--- src/rtl/cpu_types_pkg.sv ---
// Shared CPU types: word type, next-PC select encoding, fetch FSM states.
package cpu_types_pkg;

  typedef logic [31:0] word_t;

  // Next-PC select as produced by the decoder; codes 1, 6 and 7 fall back to SEQ.
  typedef enum logic [2:0] {
    SEQ  = 3'd0,
    JR   = 3'd2,
    JUMP = 3'd3,
    BNE  = 3'd4,
    BEQ  = 3'd5
  } pcsrc_t;

  typedef enum logic [1:0] {
    FETCH,
    HOLD,
    HALTED
  } fetch_state_t;

  localparam word_t PC_STEP = 32'd4;

  // Instruction addresses are always word-aligned; low bits are simply dropped.
  function automatic word_t align_word(input word_t a);
    return {a[31:2], 2'b00};
  endfunction

endpackage

--- src/rtl/next_pc_calc.sv ---
// Combinational next-PC selection for the fetch unit.
module next_pc_calc
  import cpu_types_pkg::*;
(
  input  word_t       pc_plus4,
  input  logic [2:0]  pcsrc,
  input  logic        zero,
  input  word_t       branch_addr,
  input  logic [25:0] jaddr,
  input  word_t       rsdata,
  output word_t       next_pc
);

  word_t branch_tgt;
  word_t sel;

  assign branch_tgt = pc_plus4 + branch_addr;

  // Pick the raw target; unknown select codes behave as sequential.
  always_comb begin
    sel = pc_plus4;
    case (pcsrc_t'(pcsrc))
      SEQ:     sel = pc_plus4;
      JR:      sel = rsdata;
      JUMP:    sel = {pc_plus4[31:28], jaddr, 2'b00};
      BNE:     sel = zero ? pc_plus4 : branch_tgt;
      BEQ:     sel = zero ? branch_tgt : pc_plus4;
      default: sel = pc_plus4;
    endcase
  end

  // A misaligned JR target is truncated rather than trapped.
  assign next_pc = align_word(sel);

endmodule

--- src/rtl/instr_fetch_unit.sv ---
// Instruction fetch unit: owns the PC, issues one read at a time, holds the
// fetched word until the decoder accepts it, and stops for good on HALT.
module instr_fetch_unit
  import cpu_types_pkg::*;
#(
  parameter word_t PC_INIT = 32'h0000_0000
) (
  input  logic        CLK,
  input  logic        RST,
  output logic        iREN,
  output word_t       iaddr,
  input  logic        iwait,
  input  word_t       iload,
  output word_t       imemload,
  output logic        ivalid,
  input  logic        dready,
  input  logic [2:0]  PCsrc,
  input  logic        halt,
  input  logic        zero,
  input  word_t       BranchAddr,
  input  logic [25:0] jaddr,
  input  word_t       rsdata,
  output word_t       pc,
  output word_t       pc_plus4,
  output logic        halted
);

  fetch_state_t state, state_nx;
  word_t        next_pc;
  logic         fetch_done;
  logic         accept;

  next_pc_calc u_next_pc (
    .pc_plus4    (pc_plus4),
    .pcsrc       (PCsrc),
    .zero        (zero),
    .branch_addr (BranchAddr),
    .jaddr       (jaddr),
    .rsdata      (rsdata),
    .next_pc     (next_pc)
  );

  assign pc_plus4 = pc + PC_STEP;
  assign iaddr    = pc;
  assign iREN     = (state == FETCH) && !RST;
  assign ivalid   = (state == HOLD) && !RST;
  assign halted   = (state == HALTED);

  // State register; reset wins over every in-flight event.
  always_ff @(posedge CLK) begin
    if (RST) state <= FETCH;
    else     state <= state_nx;
  end

  // Next-state logic: fetch completes on !iwait, HOLD leaves on decoder accept.
  always_comb begin
    state_nx   = state;
    fetch_done = 1'b0;
    accept     = 1'b0;
    case (state)
      FETCH: begin
        if (!iwait) begin
          fetch_done = 1'b1;
          state_nx   = HOLD;
        end
      end
      HOLD: begin
        if (dready) begin
          accept   = 1'b1;
          state_nx = halt ? HALTED : FETCH;
        end
      end
      HALTED:  state_nx = HALTED;
      default: state_nx = FETCH;
    endcase
  end

  // Datapath: latch the fetched word, advance PC on a non-HALT accept.
  always_ff @(posedge CLK) begin
    if (RST) begin
      pc       <= PC_INIT;
      imemload <= '0;
    end else begin
      if (fetch_done)        imemload <= iload;
      if (accept && !halt)   pc       <= next_pc;
    end
  end

endmodule
--- config.mk ---
export PLATFORM = ihp-sg13g2
export DESIGN_NAME = instr_fetch_unit
export DESIGN_NICKNAME = d
export VERILOG_FILES = /design/src/rtl/cpu_types_pkg.sv /design/src/rtl/next_pc_calc.sv /design/src/rtl/instr_fetch_unit.sv
export SDC_FILE = /design/constraint.sdc
export NUM_CORES = 1
export LEC_CHECK = 0
export BUFFER_PORTS_ARGS = -buffer_cell sg13g2_buf_4
export CORE_MARGIN = 17
export CORE_UTILIZATION = 50
export DETAILED_ROUTE_END_ITERATION = 7
export GPL_TIMING_DRIVEN = 0
export PLACE_DENSITY = 0.77
export SYNTH_ARGS = -nofsm -noshare
export SYNTH_HDL_FRONTEND = slang
export SYNTH_SLANG_ARGS = --single-unit
--- constraint.sdc ---
create_clock -name CLK -period 6.4 [get_ports CLK]
set_clock_uncertainty 0.05 [all_clocks]
set_input_delay 1.28 -clock CLK [delete_from_list [all_inputs] [get_ports CLK]]
set_output_delay 1.28 -clock CLK [all_outputs]
set_load 0.005 [all_outputs]
---- After elaboration in Yosys (flattened, before gate mapping) ----
Index checks and enable logic that the tools add are counted.
storage, ports and cells
  bits in registers ....................... 64
  output and inout port bits .............. 131
operators by class
  add/subtract/negate cells ............... 2
  equal/unequal tests ..................... 8
  mux-type cells .......................... 11
  reductions and logical operators ........ 7
operator list
  cell                                           count
  one-hot mux 32 bit (4 select lines)            1
  two-way mux 32 bit                             2
  adder 32 x 3 -> 32 bit, second input constant  1
  adder 32 bit                                   1
  == test 3 x 2 -> 1 bit, second input constant  2
  == test 3 bit, second input constant           2
  two-way mux 2 bit                              3
  one-hot mux 2 bit (3 select lines)             1
  two-way mux 1 bit                              4
  inequality test 2 bit, second input constant   2
  logical AND 1 bit                              3
  == test 2 x 1 -> 1 bit, second input constant  1
  == test 2 bit, second input constant           1
  zero test 1 bit                                2
  zero test 2 bit                                1
  AND reduction 2 bit                            1

---- Longest topological paths before layout ----
Gate-level depths: netlist of the first run.
  word-level depth ........................ 4
  gate-level depth with buffers ........... 21
  mapped depth without buffers ............ 16

---- By module ----
Synthesis of the first run repeated with hierarchy kept, for this count alone.
unflattened totals
  cell total of the unflattened synthesis .. 893
  area total of the unflattened synthesis .. 11,097.8 µm²
modules (own cells, without submodules)
  module            instances  cells an instance  area an instance (µm²)  sequential area each (µm²)
  instr_fetch_unit  1          405                6,163.5                 3,233.3
  next_pc_calc      1          488                4,934.3                 0.0

---- Worst setup path after synthesis of the first run ----
OpenSTA, ideal clock, no wires.
  path type ............................... input-to-reg
  start point ............................. in BranchAddr[2]
  end point ............................... reg pc[30] (netlist: iaddr[30])
  arrival time ............................ 3.381 ns
  data required time ...................... 6.212 ns
  path slack .............................. 2.831 ns
  stages on the path ...................... 18
  path through ............................ buf_1 > nor3_1 > or4_1 > o21ai_1 > nand4_1 > o21ai_1 > nand4_1 > a22oi_1 > nor2_1 > o21ai_1 > a221oi_1 > o21ai_1 > buf_4 > o21ai_1 > a22oi_1 > xnor2_1 > nand2_1 > a221oi_1
between the ends
  longest elaborated chain between the ends .. 3
  elaborated cells between the ends (all ways) .. 4
  those cells by class .................... 1 x add/sub; 3 x mux
RTL lines
  element                                       line                                    text
  start, declared                               instr_fetch_unit.sv:20                  input word_t BranchAddr,
  adder 32 bit (*)                              next_pc_calc.sv:17                      assign branch_tgt = pc_plus4 + branch_addr;
  two-way mux 32 bit, on equally long branches  next_pc_calc.sv:27, next_pc_calc.sv:26
  one-hot mux 32 bit (4 select lines) (*)       next_pc_calc.sv:22                      case (pcsrc_t'(pcsrc))
  end signal, assigned                          instr_fetch_unit.sv:85                  if (accept && !halt) pc <= next_pc;
  end, declared                                 instr_fetch_unit.sv:23                  output word_t pc,
Every way passes the cells marked *; elsewhere a longest branch is shown, timed or not.
A chain may end at the register's enable or synchronous reset.

---- Worst setup path in the final report of the first run ----
  start point ............................. reg pc[4] (netlist: iaddr[4])
  end point ............................... out pc_plus4[31]
between the ends
  longest elaborated chain between the ends .. 1
RTL lines
  element                 line                    text
  adder 32 x 3 -> 32 bit  instr_fetch_unit.sv:43  assign pc_plus4 = pc + PC_STEP;
  end, declared           instr_fetch_unit.sv:24  output word_t pc_plus4,
No other way between the ends.

==> results of run 1 <==
[synth_stat cells, types with 22 or more instances]
master and number:
nand2_1 133, buf_1 106, a21oi_1 100, o21ai_1 93
nor2_1 76, dfrbpq_1 64, xnor2_1 52, a221oi_1 41
inv_1 38, nor3_1 26, a22oi_1 25, nand3_1 23
and2_1 22
[sequential cells by signal (all words and copies together), names as in the netlist]
register  flops
imemload     32
iaddr        30
state         2
[routing by layer]
metal | track usage (%) | share of wire, % | up-vias
Metal1 | - | - | 4007
Metal2 | 35.1 | 47 | 3688
Metal3 | 23.2 | 45 | 351
Metal4 | 1.47 | 7.7 | 15
Metal5 | 0.256 | 0.59 | -
[report_power, final]
group / switching (W) / internal [W] / total (W)
Clock: 0.000153 / 0.000373 / 0.000527
Sequential: 0.0000102 / 0.000568 / 0.000578
Combinational: 0.000130 / 0.000123 / 0.000253
[cells by family (layout without fill, tap and decap cells)]
group	Yosys count	after routing	synth area share, %
muxes	5	5	0.781
buffers and inverters	168	475	11.8
AOI/OAI and AO/OA	276	276	24.4
DFF	64	64	27.0
xor gates and xnor gates	64	64	8.00
other	2	70	0.125
and+or+nand+nor	375	375	27.9
[worst max-delay path, cell delays in order, from the launching register on]
cell,delay (ns)
dfrbpq_1,0.23
buf_8,0.10
buf_1,0.17
and3_1,0.16
buf_2,0.08
buf_1,0.18
nand4_1,0.13
buf_1,0.17
nor3_2,0.19
nand3_1,0.12
nor4_1,0.19
nand4_1,0.16
nor2_1,0.09
buf_4,0.11
buf_1,0.16
nand3_1,0.13
xor2_1,0.17
inv_1,0.07
buf_4,0.09
[through the flow]
stage	area (um^2)	util (%)	power [W]
detailed placement	15900	71.1	0.000831
global placement	15500	69.3	0.000817
finish	16700	74.5	0.00136
CTS	16700	74.5	0.00136
global route	16700	74.5	0.00140
floorplan	12100	-	0.000701
[final timing paths]
kind	depth (start not counted)	to	from	slack (ns)
worst max-delay path	18	pc_plus4[31]	iaddr[4]	2.06
worst min register to register	2	imemload[2]	imemload[2]	0.25
worst min-delay path	2	imemload[2]	imemload[2]	0.25
worst max register to register	22	iaddr[31]	iaddr[4]	2.77
[final cells by class]
type                       count  share of cell area (%)
tie                           70                    3.05
clock buffer                  17                    4.50
timing repair buffer         290                    22.8
buffer                       130                    7.00
sequential                    64                    18.8
inverter                      38                    1.24
multi-input combinational    720                    42.6
==> flow_summary.ini, run 1 <==
[pwr]
irDropWorstVdd_uv = 7080
pwr_density_cell_nw_per_um2 = 81.6
leakagePower_nw = 477

[run_status]
violations = fanout limit
status = complete, but fails checks

[layout]
antenna_cells = 0
nNetsFinal = 1462
final_common_cell = buf_4
register_area_um2 = 3140
area_delta_synth_final_pct = 43.4
mostFrequentLayoutCells = 239 x buf_4, 163 x buf_1, 133 x nand2_1
layoutNonFillerInstCount = 1329
multi_input_area_um2 = 7090
drive_gt1_share_pct = 21.4
fillers = 1129

[routing]
ant_nets = 0
metal3_length_um = 17100
dr.pass1.iters = 5
totalWireLength_um = 38400
wl_per_cell_um = 28.9
wl_metal2_um = 18100
via_per_inst = 6.07
vias = 8061
initialDrtViolationCount = 641
route.detailed.drc = 0
dr_wl_metal4_um = 2970

[global_routing]
grt.total_usage_pct = 14.7
grt_pass1_vias = 7957
gr-total-overflow = 0
antenna_found_initial = 0
grt_max_degree = 17
grt_pass1_wl_um = 56700

[clock_tree]
cts_hold_buf = 0
numCtsBuffers = 17
root_buffer = buf_8
cts_tree = built
cts_resized = 0
cts_setup_buffers = 0
cts.sinks = 64
clock_path_buffers = 2
clkSlewWorstSetupHoldPaths_ns = 0.03
htreeDepth = 4
clock_latency_ns = 0.30

[floorplan]
num_tap_cells = 0
core_um2 = 22400
io_pins = 262
die_w_um = 186
fp-row-count = 39
die_h_um = 186
initial_core_util_pct = 51.9
dieArea_um2 = 34700

[logic_synthesis]
synth_area_leader_cell = dfrbpq_1
synth_cells = 954
synth_area_per_cell_um2 = 12.2
ys_seq_area_share_pct = 27.0
synthFlopType = dfrbpq_1
synth_cell_types = 36
yosysTopAreaCellShare_pct = 27.0
netlist_area_um2 = 11600
synthTopCellsByArea = dfrbpq_1 27%, nand2_1 8.3%, a21oi_1 7.8%
yosys_warnings = 1
ys_ff_latch = 64

[setup_path]
crit_path_start_kind = flop
crit_fanout = 8
cp.required_ns = 5.07
criticalPathCategory = reg2out
worst_setup_path_end_kind = primary output
crit_arrival_ns = 3.01

[sta]
finalCriticalPeriod_ns = 4.34
finalCritPeriodShare_pct = 67.8
worst_slack_ns = 2.06
hold_viol = 0
tightestPinTransition_ns = 0.382
slew_headroom_pct = 84.8
drv_fanout = 1
rsz0062_at_grt = no
whs_ns = 0.248
clock.fmax_mhz = 230
fin_tns_setup_ns = 0
maxSlewViolCount = 0
finalSetupViolations = 0

[place]
port_buffers = 233
gp_congestion = 0.594
dp_worst_setup_slack_ns = 2.28
dp_cells = 1312
post-dp-hpwl_um = 31700

[min_path]
hp-class = reg2reg

[flow_run]
cap_violations = 0
Note: power is estimated with default switching activity, not from simulation.
==> inputs of run 2 (changes only) <==
--- a/config.mk
+++ b/config.mk
@@ -5,9 +5,10 @@
 export SDC_FILE = /design/constraint.sdc
 export NUM_CORES = 1
 export LEC_CHECK = 0
+export ABC_AREA = 1
 export BUFFER_PORTS_ARGS = -buffer_cell sg13g2_buf_4
 export CORE_MARGIN = 17
-export CORE_UTILIZATION = 50
+export CORE_UTILIZATION = 45
 export DETAILED_ROUTE_END_ITERATION = 7
 export GPL_TIMING_DRIVEN = 0
 export PLACE_DENSITY = 0.77
==> constraint.sdc (replaced) <==
create_clock -name CLK -period 3.7 [get_ports CLK]
set_clock_uncertainty 0.05 [all_clocks]
set_input_delay 0.74 -clock CLK [delete_from_list [all_inputs] [get_ports CLK]]
set_output_delay 0.74 -clock CLK [all_outputs]
set_load 0.005 [all_outputs]
==> run 2 against run 1 <==
Compared with the run above:
- the flow still finishes with violations (fanout limit)
- first-iteration DRC count is 45% lower
- sequential power up 75%
- routed wire length shrank 23%
- power increased by 69%
- combinational power is 47% higher
- via count down 24%
- sequential share of layout area increased by 2.7 points
- clock-buffer cell count unchanged
- cell area decreased by 12%
- global-route usage shrank 2.3 points
- critical endpoint unchanged
- highest routed layer unchanged
==> flow_summary.ini, run 2 <==
[layout]
largest_reg_flops = 32
post-route-util_pct = 73.0
stdcell_area_um2 = 14600
final_common_cell = buf_4
mostFrequentLayoutCells = 251 x buf_4, 128 x inv_1, 126 x buf_1
drive_gt1_share_pct = 28.1
antenna_cells = 0
layoutNonFillerInstCount = 1159
nNetsFinal = 1292
top_register = imemload
area_delta_synth_final_pct = 57.1

[clock_tree]
cts.sinks = 64
clock_path_buffers = 2
clkSlewWorstSetupHoldPaths_ns = 0.03
cts_hold_buf = 0
cts_tree = built
root_buffer = buf_8
clock_latency_ns = 0.29
numCtsBuffers = 17
htreeDepth = 4

[logic_synthesis]
netlist_area_um2 = 9300
synth.most_common_cell = inv_1
synth_simple_gate_area_share_pct = 24.4
synth_cell_types = 33
synth.area.mux_share_pct = 0
synth_area_leader_cell = dfrbpq_1
synth_comb_area_leader = simple AND/OR/NAND/NOR gates
synthFlopType = dfrbpq_1
synthTopCellsByCount = 128 x inv_1, 73 x nand2_1, 68 x o21ai_1
synth_area_per_cell_um2 = 12.2
ys_ff_latch = 64
synth_xor_area_share_pct = 4.84
synthTopCellsByArea = dfrbpq_1 34%, inv_1 7.5%, o21ai_1 6.6%
ys_seq_area_share_pct = 33.7
synth-compound-area-share_pct = 23.1
synth_cells = 761
yosys_warnings = 1
yosysTopAreaCellShare_pct = 33.7

[place]
placed_area_um2 = 13600
gp_congestion = 0.558
post-dp-hpwl_um = 24400
port_buffers = 250
dp_cells = 1108
dp_worst_setup_slack_ns = -0.0416

[routing]
ant_nets = 0
wl_per_cell_um = 25.4
totalWireLength_um = 29400
route.detailed.drc = 0
initialDrtViolationCount = 352
via_per_inst = 5.31
dr.pass1.iters = 5
vias = 6156

[sta]
drv_fanout = 1
clock.fmax_mhz = 281
slew_headroom_pct = 86.3
worst_slack_ns = 0.145
maxSlewViolCount = 0
tightestPinTransition_ns = 0.344
finalCriticalPeriod_ns = 3.56
hold_viol = 0
rsz0062_at_grt = yes
finalCritPeriodShare_pct = 96.1
finalSetupViolations = 0

[global_routing]
grt_max_degree = 17
gr-total-overflow = 0
grt_pass1_vias = 6305
grt_pass1_wl_um = 43600
grt.total_usage_pct = 12.4
antenna_found_initial = 0

[floorplan]
io_pins = 262
die_w_um = 178
fp-row-count = 37
num_tap_cells = 0
initial_core_util_pct = 46.5
core_um2 = 20000
die_h_um = 178
dieArea_um2 = 31600

[setup_path]
worst_setup_path_end_kind = primary output
criticalPathCategory = reg2out
crit_fanout = 3
crit_path_start_kind = flop
crit_arrival_ns = 2.77
cp.required_ns = 2.91

[pwr]
power_w = 0.00229
leakagePower_nw = 451
irDropWorstVdd_uv = 8970
pwr_density_cell_nw_per_um2 = 157

[run_status]
status = complete, but fails checks
violations = fanout limit

[min_path]
hp-class = reg2reg

[flow_run]
cap_violations = 0
-- run 2: repair_timing --
| action | in CTS | in global routing |
|---|---|---|
| setup buffers | 20 | 18 |
| cloned | 0 | 0 |
| pin swaps | 7 | 17 |
| setup endpoints to repair | 5 | 13 |
| gates resized for setup | 2 | 5 |
-- run 2: worst paths after layout --
check,start,endpoint,slack (ns),depth (start not counted)
max,iaddr[2],pc_plus4[31],0.14,25
min,imemload[28],imemload[28],0.24,2
max reg2reg,iaddr[2],iaddr[31],0.34,37
min reg2reg,imemload[28],imemload[28],0.24,2
-- run 2: per-stage QoR --
| stage | hold WS (ns) | TNS, ns |
|---|---|---|
| floorplan | 0.223 | 0 |
| global placement | 0.229 | -0.0228 |
| detailed placement | 0.231 | -0.0416 |
| CTS | 0.239 | -0.0302 |
| global route | 0.259 | -0.115 |
| finish | 0.238 | 0 |
-- run 2: logic make-up after synthesis --
| family | count (synthesis) |
|---|---|
| flops | 64 |
| simple gates | 259 |
| xor+xnor | 31 |
| compound gates | 203 |
| other cells | 2 |
| buf+inv | 202 |
-- run 2: worst max-delay path: stages (launching register included) --
cell and delay [ns]:
dfrbpq_2 0.19, nand3_1 0.12, nor2_2 0.08, nand2_2 0.07, nor2_2 0.09, nand2_2 0.07, nor2_2 0.08, nand2_2 0.06
nor2_2 0.08, nand2_2 0.07, nor2_2 0.09, nand4_1 0.10, buf_2 0.11, nor2_2 0.09, nand2_2 0.08, nor4_2 0.12
nand4_1 0.15, buf_2 0.13, nor2_2 0.08, inv_2 0.04, nor3_2 0.09, nand2_2 0.08, nor2b_2 0.08, nand2_2 0.07
xnor2_1 0.12, buf_4 0.13
-- run 2: layer usage --
layer | global-route usage, % | up-vias | routed length [um]
Metal1 | - | 3234 | -
Metal2 | 30.8 | 2759 | 15600
Metal3 | 19.3 | 159 | 12600
Metal4 | 0.757 | 4 | 1260
Metal5 | 0 | - | 11
-- run 2: area by class of cell --
class | count | area (um^2)
inverter | 135 | 748
clock buffer | 17 | 749
timing repair buffer | 314 | 4100
buffer | 66 | 486
multi-input combinational | 493 | 4870
tie | 70 | 508
fill | 999 | 5400
sequential | 64 | 3140
-- run 2: power breakdown --
part           internal (W)  switching (W)
sequential         0.000991      0.0000194
clock              0.000646       0.000267
combinational      0.000196       0.000176
==> inputs of run 3 (changes only) <==
--- a/config.mk
+++ b/config.mk
@@ -5,13 +5,13 @@
 export SDC_FILE = /design/constraint.sdc
 export NUM_CORES = 1
 export LEC_CHECK = 0
-export ABC_AREA = 1
 export BUFFER_PORTS_ARGS = -buffer_cell sg13g2_buf_4
 export CORE_MARGIN = 17
-export CORE_UTILIZATION = 45
+export CORE_UTILIZATION = 48
 export DETAILED_ROUTE_END_ITERATION = 7
+export GPL_ROUTABILITY_DRIVEN = 0
 export GPL_TIMING_DRIVEN = 0
-export PLACE_DENSITY = 0.77
+export PLACE_DENSITY = 0.79
 export SYNTH_ARGS = -nofsm -noshare
 export SYNTH_HDL_FRONTEND = slang
 export SYNTH_SLANG_ARGS = --single-unit
==> run 3 against run 2 <==
Compared with the run above:
- the flow still finishes with violations (fanout limit)
- global-route usage increased by 1.5 points
- critical path depth is 8 lower
- register-to-register slack lost 0.13 ns
- maximum frequency up 0.81%
- power rose by 2.4%
- core utilization shrank 1.5 points
- final cell count grew 16%
- critical endpoint is now pc_plus4[30]
- largest cell class unchanged
==> flow_summary.ini, run 3 (synthesis gave the netlist of run 1 again) <==
[run_status]
violations = fanout limit
status = complete, but fails checks

[global_routing]
grt_max_degree = 17
grt_pass1_vias = 7952
grt_pass1_wl_um = 56700
gr-total-overflow = 0
grt.total_usage_pct = 13.9
antenna_found_initial = 0

[routing]
initialDrtViolationCount = 660
route.detailed.drc = 0
ant_nets = 0
via_per_inst = 6.03
wl_per_cell_um = 28.5
vias = 8088
totalWireLength_um = 38300
dr.pass1.iters = 4

[layout]
nNetsFinal = 1475
largest_reg_flops = 32
final_common_cell = buf_4
layoutNonFillerInstCount = 1342
mostFrequentLayoutCells = 239 x buf_4, 169 x buf_1, 133 x nand2_1
top_register = imemload
drive_gt1_share_pct = 21.8
antenna_cells = 0
area_delta_synth_final_pct = 44.4

[floorplan]
die_h_um = 190
initial_core_util_pct = 49.5
dieArea_um2 = 35900
num_tap_cells = 0
core_um2 = 23400
fp-row-count = 40
io_pins = 262
die_w_um = 190

[flow_run]
cap_violations = 0

[setup_path]
crit_path_start_kind = flop
crit_fanout = 8
crit_arrival_ns = 2.74
cp_common_cell = buf_2
worstPathCellList = buf_8 -> buf_2 -> and3_1 -> buf_2 -> buf_2 -> nand4_1 -> buf_1 -> nor3_2 -> nand3_1 -> nor4_2 -> nand4_1 -> nor2_1 -> buf_4 -> buf_2 -> nand2_1 -> xnor2_1 -> buf_4
cp.required_ns = 2.91
worst_setup_path_end_kind = primary output
cpPeakStageDelay_ns = 0.23
cp_top_family = simple AND/OR/NAND/NOR gates
worst-path-buf-inv = 8
criticalPathCategory = reg2out
critPathSlowestCell = dfrbpq_1

[clock_tree]
htreeDepth = 4
clkSlewWorstSetupHoldPaths_ns = 0.03
root_buffer = buf_8
cts_tree = built
clock_latency_ns = 0.30
numCtsBuffers = 17
cts_hold_buf = 0
cts.sinks = 64
clock_path_buffers = 2

[place]
dp_worst_setup_slack_ns = 0.0995
port_buffers = 233
dp_cells = 1312
post-dp-hpwl_um = 31400

[sta]
tightestPinTransition_ns = 0.339
clock.fmax_mhz = 284
maxSlewViolCount = 0
hold_viol = 0
finalCriticalPeriod_ns = 3.53
drv_fanout = 1
slew_headroom_pct = 86.5
finalCritPeriodShare_pct = 95.3
finalSetupViolations = 0
worst_slack_ns = 0.173
fin_tns_setup_ns = 0

[pwr]
pwr_density_cell_nw_per_um2 = 140
power_w = 0.00235
irDropWorstVdd_uv = 6390
leakagePower_nw = 542

[min_path]
hp-class = reg2reg
==> run 3: power by group <==
| group | switching (W) | internal (W) |
|---|---|---|
| sequential | 0.0000179 | 0.000982 |
| combinational | 0.000224 | 0.000215 |
| clock | 0.000264 | 0.000646 |
| total | 0.000506 | 0.00184 |
==> run 3: path summary, 6_finish.rpt <==
check | from | slack [ns] | end | depth (start not counted)
worst max register to register | iaddr[4] | 0.21 | iaddr[31] | 24
worst min-delay path | imemload[30] | 0.25 | imemload[30] | 2
worst min register to register | imemload[30] | 0.25 | imemload[30] | 2
worst max-delay path | iaddr[4] | 0.17 | pc_plus4[30] | 17
==> run 3: cell type report <==
class	count	area, um^2
tie cells	70	508
multi-input cells	720	7100
inverters	38	207
repair buffers	303	3900
clock buffers	17	749
fillers	1207	6670
plain buffers	130	1160
flip-flops and latches	64	3140
==> run 3: repair_timing <==
action                                  in CTS  in global routing
gates cloned                                 0                  0
pin swaps                                    1                  9
resized for setup                            1                  4
endpoints found under the setup margin       2                  7
setup buffers                                1                 12
==> run 3: tightest hold or removal path, delay by kind of cell, from the launching register on <==
kind	cells	cell delay (ns)
flip-flops	1	0.18
AO/OA/AOI/OAI	1	0.05
AND/OR/NAND/NOR	1	0.04
==> run 3: metal layers <==
metal | track usage, % | wire (um) | vias up
Metal1 | - | - | 4040
Metal4 | 1.92 | 2870 | 8
Metal3 | 22.5 | 17200 | 356
Metal5 | 0.0776 | 69 | -
Metal2 | 32.4 | 18100 | 3684
==> run 3: per-stage QoR <==
stage	util, %	hold WS [ns]	instance area (um^2)
2_1_floorplan	-	0.235	12100
3_3_place_gp	66.1	0.241	15500
3_5_place_dp	67.8	0.244	15900
4_1_cts	71.1	0.253	16700
5_1_grt	71.5	0.266	16800
6_report	71.5	0.250	16800
